==> src/rtl/stepper_drive_ctrl_if.sv <==
// stepper_drive_ctrl_if: valid/ready move-command port of the stepper driver
interface stepper_drive_ctrl_if #(
  parameter int CNT_W = 16,
  parameter int DIV_W = 16
);
  logic             cmd_valid;
  logic             cmd_ready;
  logic [1:0]       cmd_dir;
  logic [CNT_W-1:0] cmd_steps;
  logic             half_step;
  logic [DIV_W-1:0] step_div;
  modport master (output cmd_valid, cmd_dir, cmd_steps, half_step, step_div, input cmd_ready);
  modport slave (input cmd_valid, cmd_dir, cmd_steps, half_step, step_div, output cmd_ready);
endinterface

==> src/rtl/stepper_drive_ctrl.sv <==
// stepper_drive_ctrl: counted-move 4-coil stepper driver with abort, position and coil release
module stepper_drive_ctrl #(
  parameter int CNT_W       = 16,
  parameter int DIV_W       = 16,
  parameter int POS_W       = 24,
  parameter int HOLD_CYCLES = 1000
) (
  input  logic                 clk,
  input  logic                 rst_n,
  stepper_drive_ctrl_if.slave  cmd,
  input  logic                 abort,
  output logic [3:0]           q,
  output logic                 step_tick,
  output logic                 busy,
  output logic                 done,
  output logic [POS_W-1:0]     position
);
  typedef enum logic {IDLE, RUN} state_t;
  localparam logic [31:0] HOLD = 32'(HOLD_CYCLES);
  localparam logic [3:0] PHASE [8] = '{4'h3, 4'h1, 4'h9, 4'h8, 4'hC, 4'h4, 4'h6, 4'h2};
  state_t           state, state_nx;
  logic [2:0]       idx, idx_nx, delta;
  logic [POS_W-1:0] pos_nx;
  logic [DIV_W-1:0] div_cnt, div_lat;
  logic [CNT_W-1:0] rem;
  logic [31:0]      idle_cnt;
  logic             dir_up, half_lat, released;
  logic             accept, motion, do_step, last, done_nx;
  always_comb begin
    accept   = state == IDLE && cmd.cmd_valid;
    motion   = (cmd.cmd_dir == 2'b01 || cmd.cmd_dir == 2'b10) && cmd.cmd_steps != '0;
    do_step  = state == RUN && !abort && div_cnt == '0;
    last     = do_step && rem == CNT_W'(1);
    state_nx = state == IDLE ? (accept && motion ? RUN : IDLE) : (abort || last ? IDLE : RUN);
    done_nx  = (accept && !motion) || (state == RUN && (abort || last));
    // full-step from an odd index moves one half-step to land back on the even phases
    delta    = half_lat || idx[0] ? 3'd1 : 3'd2;
    idx_nx   = dir_up ? idx + delta : idx - delta;
    pos_nx   = dir_up ? position + POS_W'(delta) : position - POS_W'(delta);
  end
  assign q             = released ? 4'h0 : PHASE[idx];
  assign busy          = state == RUN;
  assign cmd.cmd_ready = state == IDLE;
  always_ff @(posedge clk or negedge rst_n) begin
    if (!rst_n) begin
      state     <= IDLE;
      idx       <= '0;
      position  <= '0;
      div_cnt   <= '0;
      div_lat   <= '0;
      rem       <= '0;
      idle_cnt  <= '0;
      dir_up    <= 1'b0;
      half_lat  <= 1'b0;
      released  <= 1'b0;
      step_tick <= 1'b0;
      done      <= 1'b0;
    end else begin
      state     <= state_nx;
      done      <= done_nx;
      step_tick <= do_step;
      if (accept) begin
        dir_up   <= cmd.cmd_dir == 2'b01;
        rem      <= cmd.cmd_steps;
        half_lat <= cmd.half_step;
        div_lat  <= cmd.step_div;
        div_cnt  <= cmd.step_div;
        idle_cnt <= '0;
      end else if (state == IDLE && idle_cnt != HOLD) begin
        idle_cnt <= idle_cnt + 32'd1;
      end
      if (state == IDLE && !accept && HOLD != 32'd0 && idle_cnt == HOLD - 32'd1)
        released <= 1'b1;
      if (state == RUN)
        div_cnt <= div_cnt == '0 ? div_lat : div_cnt - DIV_W'(1);
      if (do_step) begin
        idx      <= idx_nx;
        position <= pos_nx;
        rem      <= rem - CNT_W'(1);
        released <= 1'b0;
      end
    end
  end
endmodule

==> src/flat_wrapper.sv <==
// flat-port wrapper written by rule: the top's interface ports become plain ports
module stepper_drive_ctrl_flat 
#(
  parameter int CNT_W       = 16,
  parameter int DIV_W       = 16,
  parameter int POS_W       = 24,
  parameter int HOLD_CYCLES = 1000
)
  (clk, rst_n, abort, q, step_tick, busy, done, position, cmd_cmd_valid, cmd_cmd_dir, cmd_cmd_steps, cmd_half_step, cmd_step_div, cmd_cmd_ready);
  stepper_drive_ctrl_if #(.CNT_W(CNT_W), .DIV_W(DIV_W)) cmd_i ();
  input  logic clk;
  input  logic rst_n;
  input  logic abort;
  output logic [3:0] q;
  output logic step_tick;
  output logic busy;
  output logic done;
  output logic [POS_W-1:0] position;
  input wire logic [$bits(cmd_i.cmd_valid)-1:0] cmd_cmd_valid;
  input wire logic [$bits(cmd_i.cmd_dir)-1:0] cmd_cmd_dir;
  input wire logic [$bits(cmd_i.cmd_steps)-1:0] cmd_cmd_steps;
  input wire logic [$bits(cmd_i.half_step)-1:0] cmd_half_step;
  input wire logic [$bits(cmd_i.step_div)-1:0] cmd_step_div;
  output wire logic [$bits(cmd_i.cmd_ready)-1:0] cmd_cmd_ready;
  assign cmd_i.cmd_valid = cmd_cmd_valid;
  assign cmd_i.cmd_dir = cmd_cmd_dir;
  assign cmd_i.cmd_steps = cmd_cmd_steps;
  assign cmd_i.half_step = cmd_half_step;
  assign cmd_i.step_div = cmd_step_div;
  assign cmd_cmd_ready = cmd_i.cmd_ready;
  stepper_drive_ctrl #(.CNT_W(CNT_W), .DIV_W(DIV_W), .POS_W(POS_W), .HOLD_CYCLES(HOLD_CYCLES)) u_core (.clk(clk), .rst_n(rst_n), .cmd(cmd_i), .abort(abort), .q(q), .step_tick(step_tick), .busy(busy), .done(done), .position(position));
endmodule
==> config.mk <==
export PLATFORM = asap7
export DESIGN_NAME = stepper_drive_ctrl_flat
export DESIGN_NICKNAME = d
export VERILOG_FILES = /design/src/rtl/stepper_drive_ctrl_if.sv /design/src/rtl/stepper_drive_ctrl.sv /design/src/flat_wrapper.sv
export SDC_FILE = /design/constraint.sdc
export NUM_CORES = 1
export LEC_CHECK = 0
export BUFFER_PORTS_ARGS = -buffer_cell BUFx4_ASAP7_75t_R
export CAP_MARGIN = 15
export CORE_ASPECT_RATIO = 1.1
export CORE_MARGIN = 3
export CORE_UTILIZATION = 35
export CORNER = WC
export DETAILED_ROUTE_END_ITERATION = 10
export PLACE_DENSITY = 0.63
export SYNTH_ARGS = -nofsm -noshare
export SYNTH_HDL_FRONTEND = slang
export SYNTH_SLANG_ARGS = --single-unit
==> constraint.sdc <==
# times in ps, capacitances in fF
create_clock -name clk -period 2210 [get_ports clk]
set_clock_uncertainty 10 [all_clocks]
set_input_delay 0 -clock clk [delete_from_list [all_inputs] [get_ports clk]]
set_output_delay 0 -clock clk [all_outputs]
set_load 1 [all_outputs]
After elaboration in Yosys (flattened, before gate mapping). Memory sizes are Yosys's and may differ from the RTL's. Index checks and enable logic that the tools add are counted.

Output and inout bits: 32. Word-level logic and storage cells: 70. ROM bits: 32. Register bits: 113. Input bits: 39. Memories: 1.

Memories: (name not given) (depth 8, width 4, read ports 1, clocked after Yosys merged registers in 0, wr ports 0, RTL line stepper_drive_ctrl.sv:41) `assign q = released ? 4'h0 : PHASE[idx];`.

Magnitude comparators: 1. Equal/unequal tests: 5. Multiplexer cells: 18. Bitwise operators: 2. Add/subtract/negate cells: 7. Reductions and logical operators: 24.

Operators with widths (number): 16-bit 2-to-1 mux (5); 32-bit 2-to-1 mux (2); 32-bit by 1-bit adder with 32-bit output, second input constant (1); 32-bit by 10-bit equality test with 1-bit output, second input constant (1); 32-bit by 10-bit inequality test with 1-bit output, second input constant (1); 16-bit by 1-bit subtractor with 16-bit output, second input constant (2); 24-bit by 3-bit adder with 24-bit output (1); 24-bit 2-to-1 mux (1); 24-bit by 3-bit subtractor with 24-bit output (1); 16-bit by 1-bit equality test with 1-bit output, second input constant (1); 16-bit zero test (1); 16-bit nonzero test (1); 4-bit 2-to-1 mux (3); 1-bit logical AND (11); 2-bit nonzero test (4); 1-bit 2-to-1 mux (5); 4-bit greater-or-equal comparator, second input constant (1); 1-bit logical OR (4); 3-bit inverter with 4-bit output (1); 3-bit adder (1); 1-bit zero test (3); 3-bit 2-to-1 mux (1); 3-bit subtractor (1); 2-bit by 1-bit equality test with 1-bit output, second input constant (1); 3 further kinds (3).

Longest topological paths before layout. Gate-level depths: netlist of the first run.

Depth after elaboration: 7. Depth in mapped cells: 14. Gate-level depth less buffers: 11.

Worst setup path before layout of the first run. OpenSTA, ideal clock, no wires.

Path kind: flip-flop to flip-flop. From: register u_core.dir_up. To: register u_core.position[22]. Period minus slack after synthesis: 807.2 ps. Cell stages (with the launch flop): 15. Data arrival time: 762.9 ps. Slack: 1402.8 ps. Data required time: 2165.6 ps. Buffers on the path: 4. Library setup time: 34.4 ps. Path through: DFFASRHQNx1 -> BUFx2 -> BUFx2 -> BUFx2 -> BUFx2 -> AO21x1 -> FAx1 -> OR4x1 -> AO21x1 -> OA21x2 -> AND5x1 -> OR3x1 -> AND5x1 -> OA21x2 -> XNOR2x2.

Cells in the longest elaborated chain, start to end: 1.

Ends and longest elaborated chain: from (decl) (RTL line stepper_drive_ctrl.sv:27) `logic dir_up, half_lat, released;`; from (signal assigned) (RTL line stepper_drive_ctrl.sv:53) `dir_up <= 1'b0;`; from (signal assigned) (RTL line stepper_drive_ctrl.sv:63) `dir_up <= cmd.cmd_dir == 2'b01;`; 24-bit 2-to-1 mux (RTL line stepper_drive_ctrl.sv:39) `pos_nx = dir_up ? position + POS_W'(delta) : position - POS_W'(delta);`; to (signal assigned) (RTL line stepper_drive_ctrl.sv:78) `position <= pos_nx;`; to (decl) (RTL line stepper_drive_ctrl.sv:16) `output logic [POS_W-1:0] position`.

Every way passes these cells. A chain may end at the register's enable or synchronous reset.

Final worst setup path of the first run.
From: register u_core.state, in the netlist u_core.busy. To: register u_core.idle_cnt[29].

Cells in the longest elaborated chain, start to end: 3. Elaborated cells on any way between the ends: 5. Those cells by class: mux: 1; bitwise: 1; reduce/logical: 3.

Ends and longest elaborated chain: from (decl) (RTL line stepper_drive_ctrl.sv:21) `state_t state, state_nx;`; from (signal assigned) (RTL line stepper_drive_ctrl.sv:59) `state <= state_nx;`; 1-bit inverter *; 1-bit logical AND (on tied branches) (RTL line stepper_drive_ctrl.sv:30, stepper_drive_ctrl.sv:69); 32-bit 2-to-1 mux / 2-bit nonzero test (equally long branches); to (signal assigned) (RTL line stepper_drive_ctrl.sv:70) `idle_cnt <= idle_cnt + 32'd1;`; to (decl) (RTL line stepper_drive_ctrl.sv:26) `logic [31:0] idle_cnt;`.

Every way passes the cells marked *; elsewhere a longest branch is shown, timed or not.

==> results of run 1 <==
stage by stage:
step | area (µm²) | setup WS [ps]
after floorplan | 111.4 | 1403
after global placement | 119.0 | 1451
after detailed placement | 119.0 | 1434
after CTS | 134.9 | 1430
after global routing | 135.0 | 1403
final | 135.0 | 1428
cell type report:
type / count / area (µm²)
Tie cell: 113 / 4.943
Tap cell: 132 / 3.849
Clock inverter: 11 / 0.9477
Fill cell: 1542 / 160.4
Timing Repair Buffer: 225 / 18.59
Clock buffer: 21 / 4.097
Inverter: 75 / 3.324
Multi-Input combinational cell: 534 / 56.40
Sequential cell: 113 / 42.84
power breakdown:
group | leakage [nW] | internal [mW] | switching, mW
clock network | 98.9 | 0.0319 | 0.0218
registers | 252 | 0.0421 | 0.00644
logic | 1120 | 0.0190 | 0.0169
cell usage in the layout, fill, tap and decap left out, types with 3 or more instances in the layout:
cell type	n
BUFx4	70
NAND2x1	44
TIEHIx1	113
AO21x1	74
XNOR2x2	32
OA211x2	10
OR2x2	15
AND5x1	14
AO32x1	6
AOI211x1	8
BUFx2	152
BUFx10	17
AND4x1	26
INVx1	73
INVx5	3
AOI21x1	20
DFFASRHQNx1	113
BUFx8	4
INVx4	4
XOR2x2	10
INVx3	5
AND2x2	28
OR3x1	37
OAI21x1	19
AO221x1	15
AND3x1	64
AOI22x1	3
NAND3x1	4
OR5x1	12
OR4x1	16
NOR2x1	39
OA21x2	25
worst register-to-register path, delay by kind of cell, from the launching register on:
| kind | cells | stage delay, ps |
|---|---|---|
| AO/OA/AOI/OAI | 1 | 41 |
| flip-flops | 1 | 79 |
| AND/OR/NAND/NOR | 6 | 381 |
| buffers and inverters | 2 | 238 |
cells in the mapped netlist, types with 8 or more instances:
library cell and instances:
NAND2x1 44, AO221x1 15, DFFASRHQNx1 113, OR4x1 16, OR5x1 12, NOR2x1 39
AND3x1 64, BUFx2 46, AND4x1 26, AO21x1 74, OAI21x1 19, OR3x1 37
OA211x2 10, XOR2x2 10, AND2x2 28, OR2x2 15, AND5x1 14, AOI21x1 20
AOI211x1 8, XNOR2x2 32, OA21x2 25, INVx1 74
routing by layer:
metal	up-vias	part of all wire (%)	GRT usage [%]
M1	3235	-	-
M2	4793	39	13.02
M3	470	47	10.69
M4	45	11	2.054
M5	0	2.6	1.399
M6	0	0	0
M7	-	0	0
final timing paths:
kind / to / slack (ps)
worst max-delay path: u_core.idle_cnt[29] / 1428
worst min-delay path: u_core.rem[13] / 6
worst max register to register: u_core.idle_cnt[29] / 1428
worst min register to register: u_core.rem[5] / 90
max in group asynchronous: u_core.div_lat[2] / 2089
min in group asynchronous: u_core.step_tick / 15
flip-flops by register name (all words and copies together) (netlist names):
signal	count
u_core.busy	1
u_core.dir_up	1
u_core.div_cnt	16
u_core.div_lat	16
u_core.done	1
u_core.half_lat	1
u_core.idle_cnt	32
u_core.idx	3
u_core.position	24
u_core.released	1
u_core.rem	16
u_core.step_tick	1
cell families (layout without fill, tap and decap cells):
family / count (synthesis) / after routing / synth area share, %
simple gates: 302 / 302 / 26.68
other cells: 1 / 113 / 0.04106
fa+ha+maj: 2 / 2 / 0.3832
flops: 113 / 113 / 40.21
buf+inv: 127 / 332 / 6.803
xor+xnor: 42 / 42 / 6.324
compound gates: 188 / 188 / 19.56
==> flow_summary_export.csv, run 1 <==
group,metric,value,unit
synth,ys.flop_type,"DFFASRHQNx1",
critical_path,timing.rr.start,"u_core.busy",
critical_path,crit_start,"u_core.busy",
cts,htree_levels,4,
route,ant_nets,0,
floorplanning,dieWidth,22.63,µm
route,drc_errors,0,
synth,synthDistinctLibCells,39,
synth,synth_warnings,1,
synth,synth_area_per_cell,0.1374,µm²
global_routing,grt_pass1_wl,4001,µm
timing,setup_violations,0,
cts,cts_tree,"built",
timing,grt_setup_unrepaired,"false",
hold_path,holdCritStartpoint,"cmd_cmd_steps[13]",
route,route.m3.wl,1221,µm
timing,max_slew_margin,27.71,%
critical_path,crit_fanout,30,
finish,syn2layout_area_growth,26.72,%
synth,synth_top_area_share,40.21,%
cts,clk_latency,125,ps
synth,async_reset_ff_share,100.0,%
timing,finalSetupTns,0,ps
critical_path,worstSetupStartpointType,"flop",
global_routing,grt_pass1_vias,7641,
place,portBuffers,70,
route,viasPerCell,6.980,
finish,insertedDiodeCount,0,
place,hpwlAfterDp,1736,µm
cts,numCtsBuffers,17,
timing,finalHoldViolCount,0,
timing,worstMarginPinSlew,231.3,ps
finish,postLayoutCoreUtil,45.69,%
route,drtIter0Drc,186,
synth,syn_area,106.5,µm²
timing,fin_crit_sh,35.39,%
floorplanning,fp.coreArea,295.4,µm²
hold_path,min_path_cells,5,
job,cap_violations,0,
hold_path,min_path_type,"input pin to flop",
power,vdd_drop_max,0.4739,mV
finish,final_cells,1224,
synth,synth_top_cell_by_area,"DFFASRHQNx1",
synth,synth_seq_cells,113,
critical_path,crit_type,"flop to flop",
power,power_density,1035,nW/µm²
finish,drive_above_1_share,35.53,%
critical_path,critical_path_cell_count,9,
critical_path,cp_num_buf_inv,2,
route,finalWirelength,2580,µm
timing,period_needed,782.1,ps
synth,ys_top_cells_by_area,"DFFASRHQNx1 (40%), AO21x1 (6.1%), AND3x1 (5.3%)",
timing,whs,6.394,ps
power,power.total,0.1397,mW
global_routing,overflow,0,
critical_path,setup.worst_path.end_class,"flop",
global_routing,grt.total_usage,5.580,%
floorplanning,rows,66,
critical_path,max_stage_delay,122,ps
critical_path,cp_data_arrival_time,862,ps
route,wl_m2,1007,µm
outcome,status,"complete, no violations",
cts,cts_hold_buf,148,
critical_path,crit_family,"simple AND/OR/NAND/NOR gates",
synth,synth_cells,775,
critical_path,cp.required,2290,ps
global_routing,grt_max_degree,69,
finish,fin_nets,1120,
cts,cts_root_buffer,"BUFx4",
route,dr.pass1.iters,4,
floorplanning,initial_core_util,36.06,%
timing,fmax,1.279,GHz
place,numPlacedInstances,1043,
cts,clk_path_buf_depth,2,
floorplanning,io_pins,71,
critical_path,r2r_cells,9,
place,place_congestion,0.5265,
critical_path,crit_chain,"BUFx2 -> INVx1 -> OR4x1 -> OR4x1 -> OR2x2 -> OR3x1 -> OR2x2 -> NAND2x1 -> OA211x2",
route,vias,8543,
cts,post-cts-setup-buffers,0,
cts,cts_sinks,113,
critical_path,crit_path_top_delay_cell,"INVx1",
timing,slew_viol_final,0,
route,wl_m4,283,µm
cts,path_clk_slew,21,ps
floorplanning,die-area,549.9,µm²
synth,ys_seq_area_share,40.21,%
route,wire_per_inst,2.108,µm
floorplanning,chipHeight,24.30,µm
power,leakage,1470,nW
Note: power is estimated with default switching activity, not from simulation.
==> run 2: changes to the inputs <==
Clock period 2210 ps to 820 ps, I/O delays scaled along.
==> run 2 against run 1 <==
Final area rose by 0.77%. Highest routed layer unchanged. Worst setup slack got worse by 1300 ps. Maximum frequency is 7.6% higher.
==> flow_summary_export.csv, run 2 (same netlist as run 1, synthesis figures left out) <==
group,metric,value,unit
critical_path,reg2reg_to,"u_core.rem[15]",
timing,max_slew_margin,28.91,%
floorplanning,rows,66,
power,power_density,2835,nW/µm²
cts,numCtsBuffers,17,
finish,layout_common_cells,"BUFx2 (161), DFFASRHQNx1 (113), TIEHIx1 (113), AO21x1 (74), INVx1 (73)",
timing,fmax,1.376,GHz
place,dp_slack,110.2,ps
route,vias,8481,
critical_path,setup.worst_path.end_class,"flop",
place,portBuffers,70,
finish,top_regs,"u_core.idle_cnt (32), u_core.position (24)",
timing,setup_violations,0,
timing,grt_setup_unrepaired,"false",
cts,cts_root_buffer,"BUFx4",
finish,seqCellArea,42.84,µm²
critical_path,cp_data_arrival_time,806,ps
cts,htree_levels,4,
route,highest_layer,"M5",
critical_path,crit_family,"simple AND/OR/NAND/NOR gates",
critical_path,r2r_cells,9,
floorplanning,dieWidth,22.63,µm
hold_path,min_path_type,"input pin to async pin",
outcome,status,"complete, no violations",
power,vdd_drop_max,1.204,mV
finish,postLayoutCoreUtil,46.04,%
job,cap_violations,0,
finish,drive_above_1_share,35.88,%
critical_path,crit_fanout,19,
finish,final_design_area_no_fill,136.0,µm²
timing,fin_crit_sh,88.62,%
global_routing,overflow,0,
place,hpwlAfterDp,1787,µm
route,drtIter0Drc,214,
route,wire_per_inst,2.095,µm
critical_path,timing.rr.start,"u_core.div_cnt[0]",
finish,insertedDiodeCount,0,
critical_path,cp.required,899,ps
cts,path_clk_slew,22,ps
global_routing,grt_max_degree,67,
cts,cts_hold_buf,151,
power,leakage,1492,nW
critical_path,max_stage_delay,109,ps
route,finalWirelength,2577,µm
timing,slew_viol_final,0,
route,ant_nets,0,
global_routing,grt_pass1_vias,7753,
critical_path,cpMostUsedCell,"AND4x1",
global_routing,grt.total_usage,5.581,%
floorplanning,die-area,549.9,µm²
critical_path,cp_num_buf_inv,2,
route,dr.pass1.iters,5,
finish,final_cells,1230,
floorplanning,chipHeight,24.30,µm
place,numPlacedInstances,1049,
global_routing,grt_pass1_wl,3989,µm
critical_path,r2r_setup_slack,93,ps
route,drc_errors,0,
cts,post-cts-setup-buffers,0,
route,route.m3.wl,1261,µm
finish,syn2layout_area_growth,27.69,%
place,place_congestion,0.5286,
timing,worstMarginPinSlew,227.5,ps
finish,fill_cells,1532,
route,wl_m2,977,µm
floorplanning,initial_core_util,36.06,%
route,wl_m4,284,µm
critical_path,crit_type,"flop to flop",
place,place_area,119.4,µm²
finish,final_common_cell,"BUFx2",
cts,clk_path_buf_depth,2,
timing,period_needed,726.7,ps
critical_path,crit_chain,"AND4x1 -> AND5x2 -> AND4x1 -> NAND2x2 -> INVx3 -> AND3x1 -> AO32x1 -> BUFx2 -> AO21x1",
timing,finalSetupTns,0,ps
finish,multiInputGateArea,56.40,µm²
cts,cts_tree,"built",
finish,largest_reg_flops,32,
floorplanning,io_pins,71,
cts,cts_sinks,113,
finish,fin_nets,1128,
timing,finalHoldViolCount,0,
route,viasPerCell,6.895,
floorplanning,fp.coreArea,295.4,µm²
critical_path,worstSetupStartpointType,"flop",
critical_path,crit_path_top_delay_cell,"AND4x1",
finish,largest-register,"u_core.idle_cnt",
timing,fin_ws,93.31,ps
cts,clk_latency,124,ps
-- run 2: layout make-up --
type                       count  area share (%)
clock buffer                  29           3.977
clock inverter                 1         0.05360
inverter                      75           2.444
multi-input combinational    534           41.46
sequential                   113           31.49
tap                          132           2.830
tie                          113           3.634
timing repair buffer         233           14.11
-- run 2: worst register-to-register path, stage delays in order (launching register included) --
cell and delay (ps):
DFFASRHQNx1 109, AND4x1 87, AND5x2 85, AND4x1 110
NAND2x2 66, INVx3 71, AND3x1 64, AO32x1 39
BUFx2 30, AO21x1 22
-- run 2: per-layer routing --
metal / track usage, % / vias to the layer above
M6: 0 / 0
M3: 10.95 / 454
M7: 0 / -
M5: 1.205 / 0
M4: 2.280 / 48
M1: - / 3249
M2: 12.69 / 4730
-- run 2: worst max-delay path by stage --
| stage | start | end | slack (ps) | depth (start not counted) |
|---|---|---|---|---|
| finish | u_core.div_cnt[0] | u_core.rem[15] | 93 | 9 |
| global route | u_core.div_cnt[0] | u_core.rem[15] | 70 | 9 |
| floorplan | u_core.dir_up | u_core.position[22] | 13 | 14 |
| detailed placement | u_core.idx[0] | u_core.position[22] | 110 | 11 |
| CTS | u_core.div_cnt[0] | u_core.rem[15] | 100 | 9 |
| global placement | u_core.idx[0] | u_core.position[22] | 119 | 11 |
-- run 2: report_power, final --
part | internal (mW) | switching [mW] | total, mW
combinational | 0.0514 | 0.0453 | 0.0978
clock | 0.105 | 0.0509 | 0.156
sequential | 0.114 | 0.0177 | 0.132
-- run 2: stage by stage --
step	hold WS, ps	total power, mW
after floorplan	-38.25	0.1995
after global placement	39.74	0.2148
after detailed placement	39.21	0.2152
after CTS	7.450	0.3873
after global routing	4.242	0.3990
final	4.528	0.3856
==> run 3: changes to the inputs <==
Settings changed: CORE_MARGIN 3 to 0.75, CORE_UTILIZATION 35 to 61, PLACE_DENSITY 0.63 to 0.92.
==> run 3 against run 2 <==
Critical path depth is 2 higher. Worst hold slack worse by 3.7 ps. Worst setup slack better by 14 ps. Clock power is 4% lower. Largest cell class unchanged. Final area down 1.4%. Die area decreased by 61%. Maximum frequency increased by 2.0%. Register-to-register slack gained 14 ps. Flip-flop and latch count unchanged. Sequential share of layout area rose by 0.43 points. Count of clock-buffer cells in the layout is 4 lower.
==> flow_summary_export.csv, run 3 (same netlist as run 1, synthesis figures left out) <==
group,metric,value,unit
place,place_area,118.4,µm²
critical_path,crit_fanout,9,
finish,insertedDiodeCount,0,
power,clockPowerShare,39.1,%
finish,drive_above_1_share,35.35,%
timing,finalHoldViolCount,0,
global_routing,grt_pass1_wl,4030,µm
global_routing,grt_pass1_vias,8446,
cts,htree_levels,4,
cts,cts_tree,"built",
finish,largest-register,"u_core.idle_cnt",
hold_path,min_path_type,"input pin to async pin",
critical_path,max_stage_delay,128,ps
critical_path,crit_path_top_delay_cell,"DFFASRHQNx1",
finish,final_design_area_no_fill,134.2,µm²
power,switchingPower,0.1218,mW
timing,fin_crit_sh,86.88,%
route,route.m3.wl,1418,µm
global_routing,overflow,0,
finish,fin_nets,1118,
place,place_congestion,0.6064,
job,cap_violations,0,
critical_path,crit_type,"flop to flop",
timing,period_needed,712.4,ps
route,wl_m4,292,µm
floorplanning,initial_core_util,61.48,%
place,portBuffers,70,
finish,final_common_cell,"BUFx2",
cts,numCtsBuffers,17,
critical_path,crit_chain,"NAND2x1 -> AND2x2 -> FAx1 -> OR4x1 -> AO21x1 -> OA21x2 -> AND5x1 -> OR3x1 -> AND5x1 -> OA21x2 -> XNOR2x2",
timing,finalSetupTns,0,ps
finish,final_cells,1191,
global_routing,grt.total_usage,14.74,%
timing,whs,0.8770,ps
timing,worstMarginPinSlew,225.4,ps
finish,largest_reg_flops,32,
cts,clk_path_buf_depth,2,
power,p_comb_share,26.2,%
route,drtIter0Drc,265,
power,swShare,31.84,%
place,hpwlAfterDp,1511,µm
cts,clk_latency,123,ps
finish,postLayoutCoreUtil,77.44,%
route,vias,8949,
power,vdd_drop_max,1.658,mV
critical_path,worstSetupStartpointType,"flop",
cts,cts_sinks,113,
cts,cts_root_buffer,"BUFx4",
global_routing,grt_max_degree,70,
floorplanning,chipHeight,15.36,µm
route,drc_errors,0,
finish,top_regs,"u_core.idle_cnt (32), u_core.position (24)",
timing,grt_setup_unrepaired,"false",
floorplanning,fp.coreArea,173.3,µm²
power,pwr-share-seq,34.6,%
route,ant_nets,0,
power,leakage,1475,nW
power,internal_power,0.2593,mW
cts,path_clk_slew,22,ps
route,viasPerCell,7.514,
route,wl_m2,710,µm
finish,syn2layout_area_growth,25.95,%
timing,slew_viol_final,0,
place,numPlacedInstances,1017,
critical_path,cp.required,899,ps
timing,max_slew_margin,29.56,%
route,wire_per_inst,2.120,µm
critical_path,crit_family,"simple AND/OR/NAND/NOR gates",
power,power_density,2851,nW/µm²
floorplanning,rows,51,
route,finalWirelength,2525,µm
cts,post-cts-setup-buffers,0,
cts,cts_hold_buf,142,
critical_path,setup.worst_path.end_class,"flop",
timing,fmax,1.404,GHz
outcome,status,"complete, no violations",
critical_path,cp_data_arrival_time,792,ps
floorplanning,dieWidth,14.10,µm
floorplanning,die-area,216.5,µm²
floorplanning,io_pins,71,
finish,layout_common_cells,"BUFx2 (151), DFFASRHQNx1 (113), TIEHIx1 (113), AO21x1 (74), INVx1 (73)",
critical_path,cp_num_buf_inv,0,
route,dr.pass1.iters,6,
timing,setup_violations,0,
-- run 3: changes by cell type in the layout (fill, tap and decap cells not counted) --
cell,change
BUFx10,-3
INVx4,+4
BUFx2,-10
INVx5,+1
BUFx3,-1
-- run 3: per-stage QoR --
step | setup WS [ps] | power (mW)
after CTS | 108.4 | 0.3768
final | 107.6 | 0.3825
after detailed placement | 115.6 | 0.2145
after global placement | 126.4 | 0.2129
after floorplan | 12.75 | 0.1995
after global routing | 84.19 | 0.3920
-- run 3: worst reg2reg max path, stage by stage, from the launching register on --
cell and delay, ps:
DFFASRHQNx1 128, NAND2x1 38, AND2x2 43, FAx1 82, OR4x1 53, AO21x1 28, OA21x2 45, AND5x1 82
OR3x1 40, AND5x1 63, OA21x2 35, XNOR2x2 33
-- run 3: power by group through the flow --
stage,clock (mW),combinational [mW],sequential (mW)
floorplan,0,0.0694,0.130
global placement,0,0.0804,0.133
detailed placement,0,0.0816,0.133
CTS,0.149,0.0963,0.131
global route,0.155,0.104,0.133
finish,0.150,0.100,0.132
-- run 3: worst paths after layout --
kind                                        from             endpoint  slack, ps  cells past startpoint
min in group clk                cmd_cmd_steps[7]        u_core.rem[7]          6                      5
worst min-delay path                       rst_n  u_core.idle_cnt[17]        0.9                      6
worst max-delay path               u_core.idx[0]  u_core.position[22]        108                     11
max in group asynchronous                  rst_n   u_core.idle_cnt[1]        710                      6
worst min register to register     u_core.rem[5]        u_core.rem[5]         92                      1
worst max register to register     u_core.idx[0]  u_core.position[22]        108                     11
-- run 3: metal layers --
| metal | part of all wire [%] | global-route usage (%) |
|---|---|---|
| M2 | 28 | 28.86 |
| M3 | 56 | 34.14 |
| M4 | 12 | 3.409 |
| M5 | 4.0 | 4.809 |
| M6 | 0 | 0 |
| M7 | 0.079 | 0.1342 |
-- run 3: final cells by class --
type	count	area [µm²]
Multi-Input combinational cell	534	56.40
Sequential cell	113	42.84
Fill cell	704	39.09
Timing Repair Buffer	223	18.44
Tie cell	113	4.943
Clock buffer	25	4.724
Inverter	75	3.324
Tap cell	102	2.974
Clock inverter	6	0.5249
